## config.mk

```make
export PLATFORM = ihp-sg13g2
export DESIGN_NAME = ddr_wr_arbiter
export DESIGN_NICKNAME = d
export VERILOG_FILES = /design/src/rtl/ddr_wr_arbiter.sv
export SDC_FILE = /design/constraint.sdc
export NUM_CORES = 1
export LEC_CHECK = 0
export ABC_AREA = 1
export ABC_CLOCK_PERIOD_IN_PS = 1300
export BUFFER_PORTS_ARGS = -buffer_cell sg13g2_buf_2
export CORE_AREA = 30 30 618 621
export CTS_CLUSTER_SIZE = 5
export DETAILED_ROUTE_END_ITERATION = 16
export DIE_AREA = 0 0 648 651
export SETUP_SLACK_MARGIN = 0.4
export SLEW_MARGIN = 20
export SYNTH_ARGS = -nofsm -noshare
export SYNTH_HDL_FRONTEND = slang
export SYNTH_SLANG_ARGS = --single-unit
export TNS_END_PERCENT = 50
```

## constraint.sdc

```tcl
create_clock -name clk -period 1.3 [get_ports clk]
set_input_delay 0.26 -clock clk [delete_from_list [all_inputs] [get_ports clk]]
set_output_delay 0.26 -clock clk [all_outputs]
set_load 0.005 [all_outputs]
```

## src/rtl/ddr_wr_arbiter.sv

```systemverilog
`default_nettype none
// ============================================================================
// Module   : ddr_wr_arbiter
// Purpose  : Round-robin arbiter sharing one AXI4 DDR write port between
//            NUM_REQ per-MRMAC-port ingress write masters. A grant is taken on
//            an AW request and held for the whole burst, until both the AW
//            handshake and the W beat carrying wlast have completed. The DDR
//            side ID is {grant index, requester AWID} so B responses can be
//            routed back to the requester that issued the burst.
// Ports    : clk, rst            - single clock, async active-high reset
//            s_aw*/s_w*          - packed per-requester AW/W channels
//                                  (requester i at slice [i*W +: W])
//            s_b*                - B channel; bid/bresp shared, bvalid/bready
//                                  per requester
//            m_axi_*             - AXI4 write master towards the DDR controller
//            grant_idx, busy     - debug: current grantee, high during a burst
//            burst_cnt           - (ARB_STATS_EN only) 32-bit completed-burst
//                                  counter per requester
// Options  : `define ARB_STATS_EN adds burst_cnt and its counters.
// Revision : 1.0 - initial release
// ============================================================================
module ddr_wr_arbiter #(
  parameter int NUM_REQ    = 2,
  parameter int ADDR_WIDTH = 32,
  parameter int DATA_WIDTH = 512,
  parameter int ID_WIDTH   = 4,
  parameter int IDX_W      = (NUM_REQ > 1) ? $clog2(NUM_REQ) : 1,
  parameter int M_ID_WIDTH = ID_WIDTH + IDX_W
) (
  input  logic                             clk,
  input  logic                             rst,
  // requester-side AW
  input  logic [NUM_REQ*ID_WIDTH-1:0]      s_awid,
  input  logic [NUM_REQ*ADDR_WIDTH-1:0]    s_awaddr,
  input  logic [NUM_REQ*8-1:0]             s_awlen,
  input  logic [NUM_REQ*3-1:0]             s_awsize,
  input  logic [NUM_REQ*2-1:0]             s_awburst,
  input  logic [NUM_REQ-1:0]               s_awvalid,
  output logic [NUM_REQ-1:0]               s_awready,
  // requester-side W
  input  logic [NUM_REQ*DATA_WIDTH-1:0]    s_wdata,
  input  logic [NUM_REQ*DATA_WIDTH/8-1:0]  s_wstrb,
  input  logic [NUM_REQ-1:0]               s_wlast,
  input  logic [NUM_REQ-1:0]               s_wvalid,
  output logic [NUM_REQ-1:0]               s_wready,
  // requester-side B
  output logic [ID_WIDTH-1:0]              s_bid,
  output logic [1:0]                       s_bresp,
  output logic [NUM_REQ-1:0]               s_bvalid,
  input  logic [NUM_REQ-1:0]               s_bready,
  // DDR-side AW
  output logic [M_ID_WIDTH-1:0]            m_axi_awid,
  output logic [ADDR_WIDTH-1:0]            m_axi_awaddr,
  output logic [7:0]                       m_axi_awlen,
  output logic [2:0]                       m_axi_awsize,
  output logic [1:0]                       m_axi_awburst,
  output logic                             m_axi_awvalid,
  input  logic                             m_axi_awready,
  // DDR-side W
  output logic [DATA_WIDTH-1:0]            m_axi_wdata,
  output logic [DATA_WIDTH/8-1:0]          m_axi_wstrb,
  output logic                             m_axi_wlast,
  output logic                             m_axi_wvalid,
  input  logic                             m_axi_wready,
  // DDR-side B
  input  logic [M_ID_WIDTH-1:0]            m_axi_bid,
  input  logic [1:0]                       m_axi_bresp,
  input  logic                             m_axi_bvalid,
  output logic                             m_axi_bready,
`ifdef ARB_STATS_EN
  output logic [NUM_REQ*32-1:0]            burst_cnt,
`endif
  // debug
  output logic [IDX_W-1:0]                 grant_idx,
  output logic                             busy
);

  localparam int STRB_W = DATA_WIDTH / 8;

  localparam logic [0:0] S_IDLE  = 1'b0;
  localparam logic [0:0] S_BURST = 1'b1;

  logic [0:0]       state_q, state_d;
  logic [IDX_W-1:0] grant_q, grant_d;
  logic [IDX_W-1:0] rr_ptr_q, rr_ptr_d;
  logic             aw_done_q, aw_done_d;
  logic             w_done_q, w_done_d;
  logic             burst_end;

  logic             pick_found;
  logic [IDX_W-1:0] pick_idx;

  logic [ID_WIDTH-1:0]   g_awid;
  logic [ADDR_WIDTH-1:0] g_awaddr;
  logic [7:0]            g_awlen;
  logic [2:0]            g_awsize;
  logic [1:0]            g_awburst;
  logic                  g_awvalid;
  logic [DATA_WIDTH-1:0] g_wdata;
  logic [STRB_W-1:0]     g_wstrb;
  logic                  g_wlast;
  logic                  g_wvalid;

  logic             in_burst;
  logic             awready_g;
  logic             wready_g;
  logic             aw_hs;
  logic             w_last_hs;
  logic [IDX_W-1:0] id_idx;
  logic [IDX_W-1:0] b_idx;

  assign in_burst = (state_q == S_BURST);

  // Round-robin pick: first asserted awvalid at or after rr_ptr, wrapping.
  always_comb begin : p_pick
    int cand;
    cand       = 0;
    pick_found = 1'b0;
    pick_idx   = '0;
    for (int k = 0; k < NUM_REQ; k++) begin
      cand = int'(rr_ptr_q) + k;
      if (cand >= NUM_REQ) begin
        cand = cand - NUM_REQ;
      end
      if (!pick_found && s_awvalid[cand]) begin
        pick_found = 1'b1;
        pick_idx   = IDX_W'(cand);
      end
    end
  end

  // Grantee mux for the AW/W payload and valids.
  always_comb begin : p_mux
    g_awid    = '0;
    g_awaddr  = '0;
    g_awlen   = '0;
    g_awsize  = '0;
    g_awburst = '0;
    g_awvalid = 1'b0;
    g_wdata   = '0;
    g_wstrb   = '0;
    g_wlast   = 1'b0;
    g_wvalid  = 1'b0;
    for (int i = 0; i < NUM_REQ; i++) begin
      if (grant_q == IDX_W'(i)) begin
        g_awid    = s_awid[i*ID_WIDTH +: ID_WIDTH];
        g_awaddr  = s_awaddr[i*ADDR_WIDTH +: ADDR_WIDTH];
        g_awlen   = s_awlen[i*8 +: 8];
        g_awsize  = s_awsize[i*3 +: 3];
        g_awburst = s_awburst[i*2 +: 2];
        g_awvalid = s_awvalid[i];
        g_wdata   = s_wdata[i*DATA_WIDTH +: DATA_WIDTH];
        g_wstrb   = s_wstrb[i*STRB_W +: STRB_W];
        g_wlast   = s_wlast[i];
        g_wvalid  = s_wvalid[i];
      end
    end
  end

  // AW and W are independent: once the grant is taken, W beats may pass
  // before the AW handshake. Each channel closes itself once done.
  assign m_axi_awvalid = in_burst & g_awvalid & ~aw_done_q;
  assign awready_g     = in_burst & m_axi_awready & ~aw_done_q;
  assign m_axi_wvalid  = in_burst & g_wvalid & ~w_done_q;
  assign wready_g      = in_burst & m_axi_wready & ~w_done_q;

  assign aw_hs     = m_axi_awvalid & m_axi_awready;
  assign w_last_hs = m_axi_wvalid & m_axi_wready & g_wlast;

  always_comb begin : p_ready
    s_awready = '0;
    s_wready  = '0;
    for (int i = 0; i < NUM_REQ; i++) begin
      if (grant_q == IDX_W'(i)) begin
        s_awready[i] = awready_g;
        s_wready[i]  = wready_g;
      end
    end
  end

  // With a single requester there is no real index; the ID bit is tied low.
  if (NUM_REQ == 1) begin : g_idx_tied
    assign id_idx = '0;
  end else begin : g_idx_grant
    assign id_idx = grant_q;
  end

  assign m_axi_awid    = {id_idx, g_awid};
  assign m_axi_awaddr  = g_awaddr;
  assign m_axi_awlen   = g_awlen;
  assign m_axi_awsize  = g_awsize;
  assign m_axi_awburst = g_awburst;
  assign m_axi_wdata   = g_wdata;
  assign m_axi_wstrb   = g_wstrb;
  assign m_axi_wlast   = g_wlast;

  // FSM next state
  always_comb begin : p_next
    state_d   = state_q;
    grant_d   = grant_q;
    rr_ptr_d  = rr_ptr_q;
    aw_done_d = aw_done_q;
    w_done_d  = w_done_q;
    burst_end = 1'b0;
    case (state_q)
      S_IDLE: begin
        if (pick_found) begin
          state_d   = S_BURST;
          grant_d   = pick_idx;
          aw_done_d = 1'b0;
          w_done_d  = 1'b0;
        end
      end
      S_BURST: begin
        aw_done_d = aw_done_q | aw_hs;
        w_done_d  = w_done_q | w_last_hs;
        // Covers both channels finishing in the same cycle.
        if (aw_done_d && w_done_d) begin
          burst_end = 1'b1;
          state_d   = S_IDLE;
          rr_ptr_d  = (grant_q == IDX_W'(NUM_REQ - 1)) ? '0 : grant_q + IDX_W'(1);
        end
      end
      default: begin
        state_d = S_IDLE;
      end
    endcase
  end

  always_ff @(posedge clk or posedge rst) begin
    if (rst) begin
      state_q   <= S_IDLE;
      grant_q   <= '0;
      rr_ptr_q  <= '0;
      aw_done_q <= 1'b0;
      w_done_q  <= 1'b0;
    end else begin
      state_q   <= state_d;
      grant_q   <= grant_d;
      rr_ptr_q  <= rr_ptr_d;
      aw_done_q <= aw_done_d;
      w_done_q  <= w_done_d;
    end
  end

  // B routing: the top IDX_W bits of BID select the requester. An index
  // with no requester behind it is accepted and discarded.
  assign b_idx   = m_axi_bid[M_ID_WIDTH-1 -: IDX_W];
  assign s_bid   = m_axi_bid[ID_WIDTH-1:0];
  assign s_bresp = m_axi_bresp;

  always_comb begin : p_bresp
    s_bvalid     = '0;
    m_axi_bready = 1'b1;
    for (int i = 0; i < NUM_REQ; i++) begin
      if (b_idx == IDX_W'(i)) begin
        s_bvalid[i]  = m_axi_bvalid;
        m_axi_bready = s_bready[i];
      end
    end
  end

`ifdef ARB_STATS_EN
  for (genvar gi = 0; gi < NUM_REQ; gi++) begin : g_stats
    logic [31:0] cnt_q;
    always_ff @(posedge clk or posedge rst) begin
      if (rst) begin
        cnt_q <= '0;
      end else if (burst_end && (grant_q == IDX_W'(gi))) begin
        cnt_q <= cnt_q + 32'd1;
      end
    end
    assign burst_cnt[gi*32 +: 32] = cnt_q;
  end
`endif

  assign grant_idx = grant_q;
  assign busy      = in_burst;

endmodule
`default_nettype wire

```

=== Word-level counts from Yosys, hierarchy flattened ===
Index checks and enable logic that the tools add are counted.

* Add/sub/neg operators: 4
* Multipliers: 0
* Divide/modulo/power cells: 0
* Order comparisons: 4
* Eq/ne operators: 1
* Shift-type cells: 0
* Mux-type cells: 36
* Bitwise logic cells: 16
* Reductions and logical operators: 5

{| class="wikitable"
|+ Operators by type and width
! operator !! count
|-
| 512-bit 2-to-1 mux || 1
|-
| 32-bit 2-to-1 mux || 3
|-
| 32-bit by 3-bit less-than comparator with 1-bit output (second input constant) || 2
|-
| 64-bit 2-to-1 mux || 1
|-
| 1-bit 2-to-1 mux || 24
|-
| 1-bit bitwise AND || 11
|-
| 8-bit 2-to-1 mux || 1
|-
| 1-bit case mux with 2 select lines || 3
|-
| 4-bit 2-to-1 mux || 1
|-
| 2-bit AND reduction || 2
|-
| 3-bit 2-to-1 mux || 1
|-
| 1-bit NOT || 3
|-
| 1-bit by 2-bit subtractor with 3-bit output (second input constant) || 1
|-
| 2-bit by 2-bit subtractor with 3-bit output (second input constant) || 1
|-
| 1-bit by 1-bit adder with 2-bit output (second input constant) || 1
|-
| 1-bit by 2-bit >= comparator with 1-bit output (second input constant) || 1
|-
| 2-bit >= comparator (second input constant) || 1
|-
| 1-bit logical AND || 2
|-
| 2-bit 2-to-1 mux || 1
|-
| 2-bit != test (second input constant) || 1
|-
| 1-bit OR || 2
|-
| 1-bit adder (second input constant) || 1
|-
| 1-bit logical NOT || 1
|}

* Register bits after elaboration: 5
* Bits in latches: 0
* RAM bits: 0
* Bits in read-only memories: 0
* Input bits: 1,270
* Output and inout port bits: 644
* Word-level logic and storage cells: 71
* Memories kept: 0

=== Logic depth before layout (Yosys ltp) ===
Gate-level depths: netlist of run 1.

* Depth in word-level cells: 11
* Depth in mapped cells: 9

=== Worst setup path before layout of run 1 ===
No wires, ideal clock.

* Kind: flip-flop to output port
* From: reg grant_q (netlist: grant_idx)
* To: out m_axi_awaddr[0]
* Data arrival time: 0.838 ns
* Data required time: 1.040 ns
* Setup slack: 0.202 ns
* Cell stages (with the launch flop): 6
* Path through: dfrbpq_1 > buf_16 > buf_4 > buf_8 > buf_2 > mux2_1

* Cells in the longest elaborated chain, start to end: 1

{| class="wikitable"
|+ Ends and longest elaborated chain
! what !! line !! RTL
|-
| from (decl) || 84 || <nowiki>logic [IDX_W-1:0] grant_q, grant_d;</nowiki>
|-
| from (signal assigned) || 239 || <nowiki>grant_q <= grant_d;</nowiki>
|-
| 32-bit 2-to-1 mux || 145 || <nowiki>if (grant_q == IDX_W'(i)) begin</nowiki>
|-
| to (decl) || 53 || <nowiki>output logic [ADDR_WIDTH-1:0] m_axi_awaddr,</nowiki>
|}

Every way passes these cells.

=== Final worst setup path of run 1 ===
* From: reg grant_q (netlist: grant_idx)
* To: out m_axi_wdata[125]

* Cells in the longest elaborated chain, start to end: 1

{| class="wikitable"
|+ Ends and longest elaborated chain
! what !! line !! RTL
|-
| 512-bit 2-to-1 mux || 145 ||
|-
| to (decl) || 60 || <nowiki>output logic [DATA_WIDTH-1:0] m_axi_wdata,</nowiki>
|}

Every way passes these cells.

==> results.cfg, run 1 <==
[clock_tree]
cts_inserted_buffers = 3
cts_tree = built
clockRootBuffer = buf_16
clk_latency_ps = 120
clkSlewWorstSetupHoldPaths_ps = 20
clockBufferDepth = 2
htreeDepth = 1
cts.sinks = 5

[global_route]
grt_pass1_wl_um = 434000
antenna_found_initial = 374
grt_max_degree = 9
grt.total_usage_pct = 11.5
grt_pass1_vias = 16700
overflow = 0

[timing]
fin_worst_skew_ps = 0.169
fmax_mhz = 653
rsz0062_at_grt = true
slew_headroom_pct = 90.6
drv_fanout = 0
hold_viol_final = 0
finalCritPeriodShare_pct = 118
period_needed_ps = 1530
tightestPinTransition_ps = 237
fin_ws_ps = -231
setup_viol = 586
timing.final.max_slew_violations = 0

[finish]
final_cells = 2890
final_cell_mix = buf_2 (1753), mux2_1 (553), buf_8 (174), buf_16 (124), mux2_2 (73)
n_fill_cell = 26000
register_area_um2 = 247
layout-drive-gt1-share_pct = 77.2
nNetsFinal = 4087
final_cell_area_mm2 = 0.0391
multiInputGateArea_mm2 = 0.0118
final_common_cell = buf_2
area_growth_syn_to_layout_pct = 201

[synth]
syn_area_per_cell_um2 = 17.1
synth_mux_area_share_pct = 87.5
synth_top_area_share_pct = 87.5
synth_comb_area_leader = multiplexers
synthXorXnorAreaFrac_pct = 0
synth-compound-area-share_pct = 0.740
synth_top_area_cell = mux2_1
ys_seq_area_share_pct = 1.89
syn-num-nets = 2028
syn_inst = 758
ys_ff_latch = 5
synthTopCellsByArea = mux2_1 (87%), buf_4 (4.1%), buf_2 (2.4%)
ys_warn_count = 1
synth-simple-area-share_pct = 1.70
syn_area_mm2 = 0.0130
synth.distinct_cells = 24

[run_status]
status = finished with violations
failed_checks = setup timing

[critical_path]
crit_top_cell = buf_16
end_kind = output pin
path_cells = buf_16 -> buf_2 -> buf_8 -> buf_16 -> buf_16 -> buf_8 -> buf_16 -> buf_2 -> buf_8 -> mux2_1 -> buf_2
ff2ff_setup_slack_ps = -120
crit_buf_inv = 10
cp_top_family = buffers and inverters
arrival_ps = 1270
critPathLaunchType = flop
crit_slowest_cell = dfrbpq_2
max_stage_delay_ps = 200
crit_fanout = 8
worstSetupPathType = flop to output pin
worstPathRequired_ps = 1040

[place]
numPortBuffers = 1901
dp_slack_ps = -431
postPlaceCellArea_mm2 = 0.0323
dp_hpwl_um = 384000
dp.cells = 2744
gp_congestion = 0.725

[drt]
num_vias = 17700
remaining_drc_errors = 0
vias_per_cell = 6.14
dr.pass1.iters = 5
finalWirelength_um = 395000
drt-initial-drc-count = 1726
wl_per_cell_um = 137
ant_nets = 0

[floorplanning]
floorplan.initialDensity_pct = 3.75
die-area_mm2 = 0.422
well_tap_count = 0
core_mm2 = 0.346
floorplan.rows = 156
die_x_um = 648
pin_count = 1914
die_y_um = 651

[power_and_ir_drop]
p_leak_uw = 19.6
ir_drop_v = 0.00986
power_density_mw_per_mm2 = 770

[worst_hold_path]
hold_path.class = flop to flop

[flow_run]
maxCapViolCount = 0
logic make-up after synthesis:
kind of cell | Yosys count
muxes | 626
AOI/OAI and AO/OA | 9
and+or+nand+nor | 25
DFF | 5
buffers and inverters | 93
sequential cells by signal, summed over array words and instances (netlist names):
signal / flops
aw_done_q: 1
busy: 1
grant_idx: 1
rr_ptr_q: 1
w_done_q: 1
where the power goes:
part | total [uW] | switching (uW) | internal [uW]
Sequential | 344 | 42.9 | 301
Clock | 430 | 74.3 | 337
Combinational | 29300 | 11800 | 17500
layer usage:
layer   vias up  share of wire, %  wire length, um  track usage, %
Metal4      598               2.7            10800           0.746
Metal2     8698                50           199000            26.3
Metal1     7048                 -                -               -
Metal5        -               1.6             6420           0.348
Metal3     1392                45           179000            19.4
synth_stat cells:
master	n
buf_16	1
nor4_1	2
buf_8	2
a22oi_1	1
a21oi_2	1
dfrbpq_1	5
a21oi_1	1
nand2_1	9
and3_1	1
buf_1	7
buf_2	34
inv_1	10
nor3_2	1
inv_4	2
and2_1	1
mux2_1	626
o21ai_1	4
a21o_1	2
nand3_1	3
nor2_1	4
nor2b_1	1
nand2_2	2
nand2b_1	1
buf_4	37
area by class of cell:
cell class	count	share of cell area [%]
diodes	74	1.03
clock buffers	3	0.348
clock inverters	1	0.0139
inverters	12	0.195
multi-input cells	660	30.2
flip-flops and latches	5	0.631
repair buffers	2135	67.6
worst reg2reg max path: cells and delay by family, from the launching register on:
kind	cells	stage delay, ps
buffers and inverters	7	620
DFF	1	190
AOI/OAI and AO/OA	1	170
and+or+nand+nor	4	340
through the flow:
step / power [uW] / hold WS, ps / utilization [%] / TNS (ps)
floorplan: 10200 / 266 / - / 0
global placement: 22300 / 291 / 9.33 / -43680
detailed placement: 22300 / 289 / 9.34 / -49610
global route: 31300 / 319 / 11.3 / -113900
CTS: 27700 / 296 / 10.5 / -79180
finish: 30100 / 295 / 11.3 / -43930
timing repair:
item                                    in CTS  in global routing
pin swaps                                    2                  5
endpoints found under the setup margin     639                640
hold buffers                                 0                  0
gates resized for setup                    378                200
setup buffers                               44                 24
worst paths after layout:
kind / end / depth (start not counted) / start
max reg2reg: rr_ptr_q$_DFFE_PP0P_ / 12 / grant_idx$_DFFE_PP0P_
max: m_axi_wdata[125] / 11 / grant_idx$_DFFE_PP0P_
min in group asynchronous: grant_idx$_DFFE_PP0P_ / 2 / rst
min: rr_ptr_q$_DFFE_PP0P_ / 2 / rr_ptr_q$_DFFE_PP0P_
max in group asynchronous: busy$_DFF_PP0_ / 2 / rst
min reg2reg: rr_ptr_q$_DFFE_PP0P_ / 2 / rr_ptr_q$_DFFE_PP0P_
Note: power is estimated with default switching activity, not from simulation.
==> inputs of run 2 (changes only) <==
--- a/config.mk
+++ b/config.mk
@@ -5,13 +5,12 @@
 export SDC_FILE = /design/constraint.sdc
 export NUM_CORES = 1
 export LEC_CHECK = 0
-export ABC_AREA = 1
 export ABC_CLOCK_PERIOD_IN_PS = 1300
 export BUFFER_PORTS_ARGS = -buffer_cell sg13g2_buf_2
-export CORE_AREA = 30 30 618 621
+export CORE_AREA = 30 30 615 618
 export CTS_CLUSTER_SIZE = 5
 export DETAILED_ROUTE_END_ITERATION = 16
-export DIE_AREA = 0 0 648 651
+export DIE_AREA = 0 0 645 648
 export SETUP_SLACK_MARGIN = 0.4
 export SLEW_MARGIN = 20
 export SYNTH_ARGS = -nofsm -noshare
==> results.cfg, run 2 <==
[run_status]
status = finished with violations
failed_checks = setup timing

[synth]
yosysMostFrequentCell = mux2_1
synth.distinct_cells = 19
synthTopCellsByArea = mux2_1 (84%), buf_8 (12%), dfrbpq_1 (1.8%)
synth_top_area_share_pct = 83.7
synth_common_cells = mux2_1 (628), buf_8 (67), buf_1 (7)
syn_area_per_cell_um2 = 18.3
synth-simple-area-share_pct = 1.41
synth_mux_area_share_pct = 83.8
syn_area_mm2 = 0.0136
syn-num-nets = 2015
ys_seq_area_share_pct = 1.80
ys_ff_latch = 5
synth-compound-area-share_pct = 0.573
synthXorXnorAreaFrac_pct = 0
synth_comb_area_leader = multiplexers
synth_ff_type = dfrbpq_1
syn_inst = 745
ys_warn_count = 1
synth_top_area_cell = mux2_1

[worst_hold_path]
hold_start = aw_done_q$_DFFE_PP0P_
min_delay_worst_endpoint = aw_done_q$_DFFE_PP0P_
hold_path.class = flop to flop
min_path_cells = 2

[global_route]
grt.total_usage_pct = 11.4
grt_max_degree = 9
grt_pass1_wl_um = 424000
overflow = 0
grt_pass1_vias = 16400
antenna_found_initial = 412

[floorplanning]
well_tap_count = 0
die-area_mm2 = 0.418
floorplan.rows = 155
pin_count = 1914
floorplan.initialDensity_pct = 3.98
core_mm2 = 0.343
die_x_um = 645
die_y_um = 648

[power_and_ir_drop]
internal-power_uw = 18800
switching_power_uw = 11700
pwr-share-comb_pct = 97.4
power_frac_seq_pct = 1.2
power_density_mw_per_mm2 = 813
swShare_pct = 38.4
ir_drop_v = 0.00921
p_leak_uw = 19.4
p_clk_share_pct = 1.4

[finish]
final_cell_area_mm2 = 0.0376
final_cell_mix = buf_2 (1752), mux2_1 (574), buf_8 (116), buf_16 (113), buf_4 (90)
final_common_cell = buf_2
layout-drive-gt1-share_pct = 77.3
area_growth_syn_to_layout_pct = 176
final_cells = 2810
nNetsFinal = 4032

[place]
postPlaceCellArea_mm2 = 0.0319
gp_congestion = 0.727
numPortBuffers = 1901
dp_hpwl_um = 375000
dp.cells = 2714
dp_slack_ps = -242

[clock_tree]
clockRootBuffer = buf_16
cts_inserted_buffers = 3
htreeDepth = 1
ctsHoldBuffers = 0
clk_latency_ps = 120
cts.sinks = 5
clockBufferDepth = 2
clkSlewWorstSetupHoldPaths_ps = 20
cts_tree = built

[timing]
timing.final.max_slew_violations = 0
slew_headroom_pct = 92.8
fin_worst_skew_ps = 1.14
fmax_mhz = 737
hold_viol_final = 0
hold_slack_ps = 315
tns_ps = -1280
drv_fanout = 0
finalCritPeriodShare_pct = 104
rsz0062_at_grt = true
fin_ws_ps = -56.7
tightestPinTransition_ps = 182
setup_viol = 82
period_needed_ps = 1360

[drt]
vias_per_cell = 6.41
drt-initial-drc-count = 1869
num_vias = 18000
metal4_length_um = 13300
ant_nets = 0
wl_per_cell_um = 138
metal3WireLength_um = 184000
wl_metal2_um = 183000
dr.pass1.iters = 5
remaining_drc_errors = 0
finalWirelength_um = 387000

[flow_run]
maxCapViolCount = 0

[critical_path]
reg2reg_from = grant_idx$_DFFE_PP0P_
end_kind = output pin
max_stage_delay_ps = 220
worstSetupPathType = flop to output pin
r2r-end = rr_ptr_q$_DFFE_PP0P_
worstPathRequired_ps = 1040
crit_fanout = 8
path_cells = buf_16 -> buf_16 -> buf_16 -> buf_16 -> buf_16 -> mux2_2 -> buf_8
ff2ff_setup_slack_ps = 10
crit_top_cell = buf_16
arrival_ps = 1100
crit_slowest_cell = dfrbpq_2
critPathLaunchType = flop
reg2regPathDepth = 9
[run 2: worst max path at each step]
| stage | from | end | slack (ps) | cells after the start |
|---|---|---|---|---|
| 5_1_grt | grant_idx$_DFFE_PP0P_ | m_axi_wdata[115] | -160 | 6 |
| 3_3_place_gp | grant_idx$_DFFE_PP0P_ | m_axi_wdata[140] | -60 | 6 |
| 2_1_floorplan | grant_idx$_DFFE_PP0P_ | m_axi_wdata[0] | 370 | 5 |
| 4_1_cts | grant_idx$_DFFE_PP0P_ | m_axi_wstrb[56] | -110 | 6 |
| 3_5_place_dp | grant_idx$_DFFE_PP0P_ | m_axi_wdata[177] | -240 | 7 |
| 6_report | grant_idx$_DFFE_PP0P_ | m_axi_wdata[350] | -60 | 7 |
[run 2: worst max-delay path: cells and delay by family, from the launching register on]
family	cells	cell delay (ps)
buf+inv	6	530
flops	1	220
mux	1	210
[run 2: repair_timing]
item	CTS	global route
pin swaps	3	1
gates cloned	0	0
gates resized for setup	310	192
setup endpoints to repair	639	639
setup buffers	20	23
[run 2: metal layers]
| layer | up-vias | GRT usage (%) | part of all wire [%] |
|---|---|---|---|
| Metal1 | 6917 | - | - |
| Metal2 | 8742 | 24.9 | 47 |
| Metal3 | 1681 | 20.2 | 48 |
| Metal4 | 666 | 0.583 | 3.4 |
| Metal5 | - | 0.0883 | 1.7 |
[run 2: through the flow]
step | power [uW] | util, %
detailed placement | 22900 | 9.32
floorplan | 11300 | -
global route | 31600 | 11.0
global placement | 22900 | 9.31
CTS | 27200 | 10.2
finish | 30600 | 11.0
[run 2: layout make-up]
type,instances,area [um^2]
clock buffer,3,136
antenna,49,267
sequential,5,247
multi-input combinational,658,11800
inverter,4,23.6
fill,25800,305000
timing repair buffer,2090,25100
clock inverter,1,5.44
[run 2: cell families (layout without fill, tap and decap cells)]
family                 Yosys count  after routing
other                            0             49
AND/OR/NAND/NOR                 21             21
flip-flops                       5              5
multiplexers                   629            629
AO/OA/AOI/OAI                    8              8
buffers and inverters           82           2098
[run 2: power by group through the flow]
stage | sequential (uW) | clock (uW) | combinational, uW
final | 364 | 438 | 29800
after global routing | 370 | 438 | 30800
after CTS | 362 | 427 | 26400
after detailed placement | 365 | 0 | 22600
after global placement | 362 | 0 | 22500
after floorplan | 346 | 0 | 11000
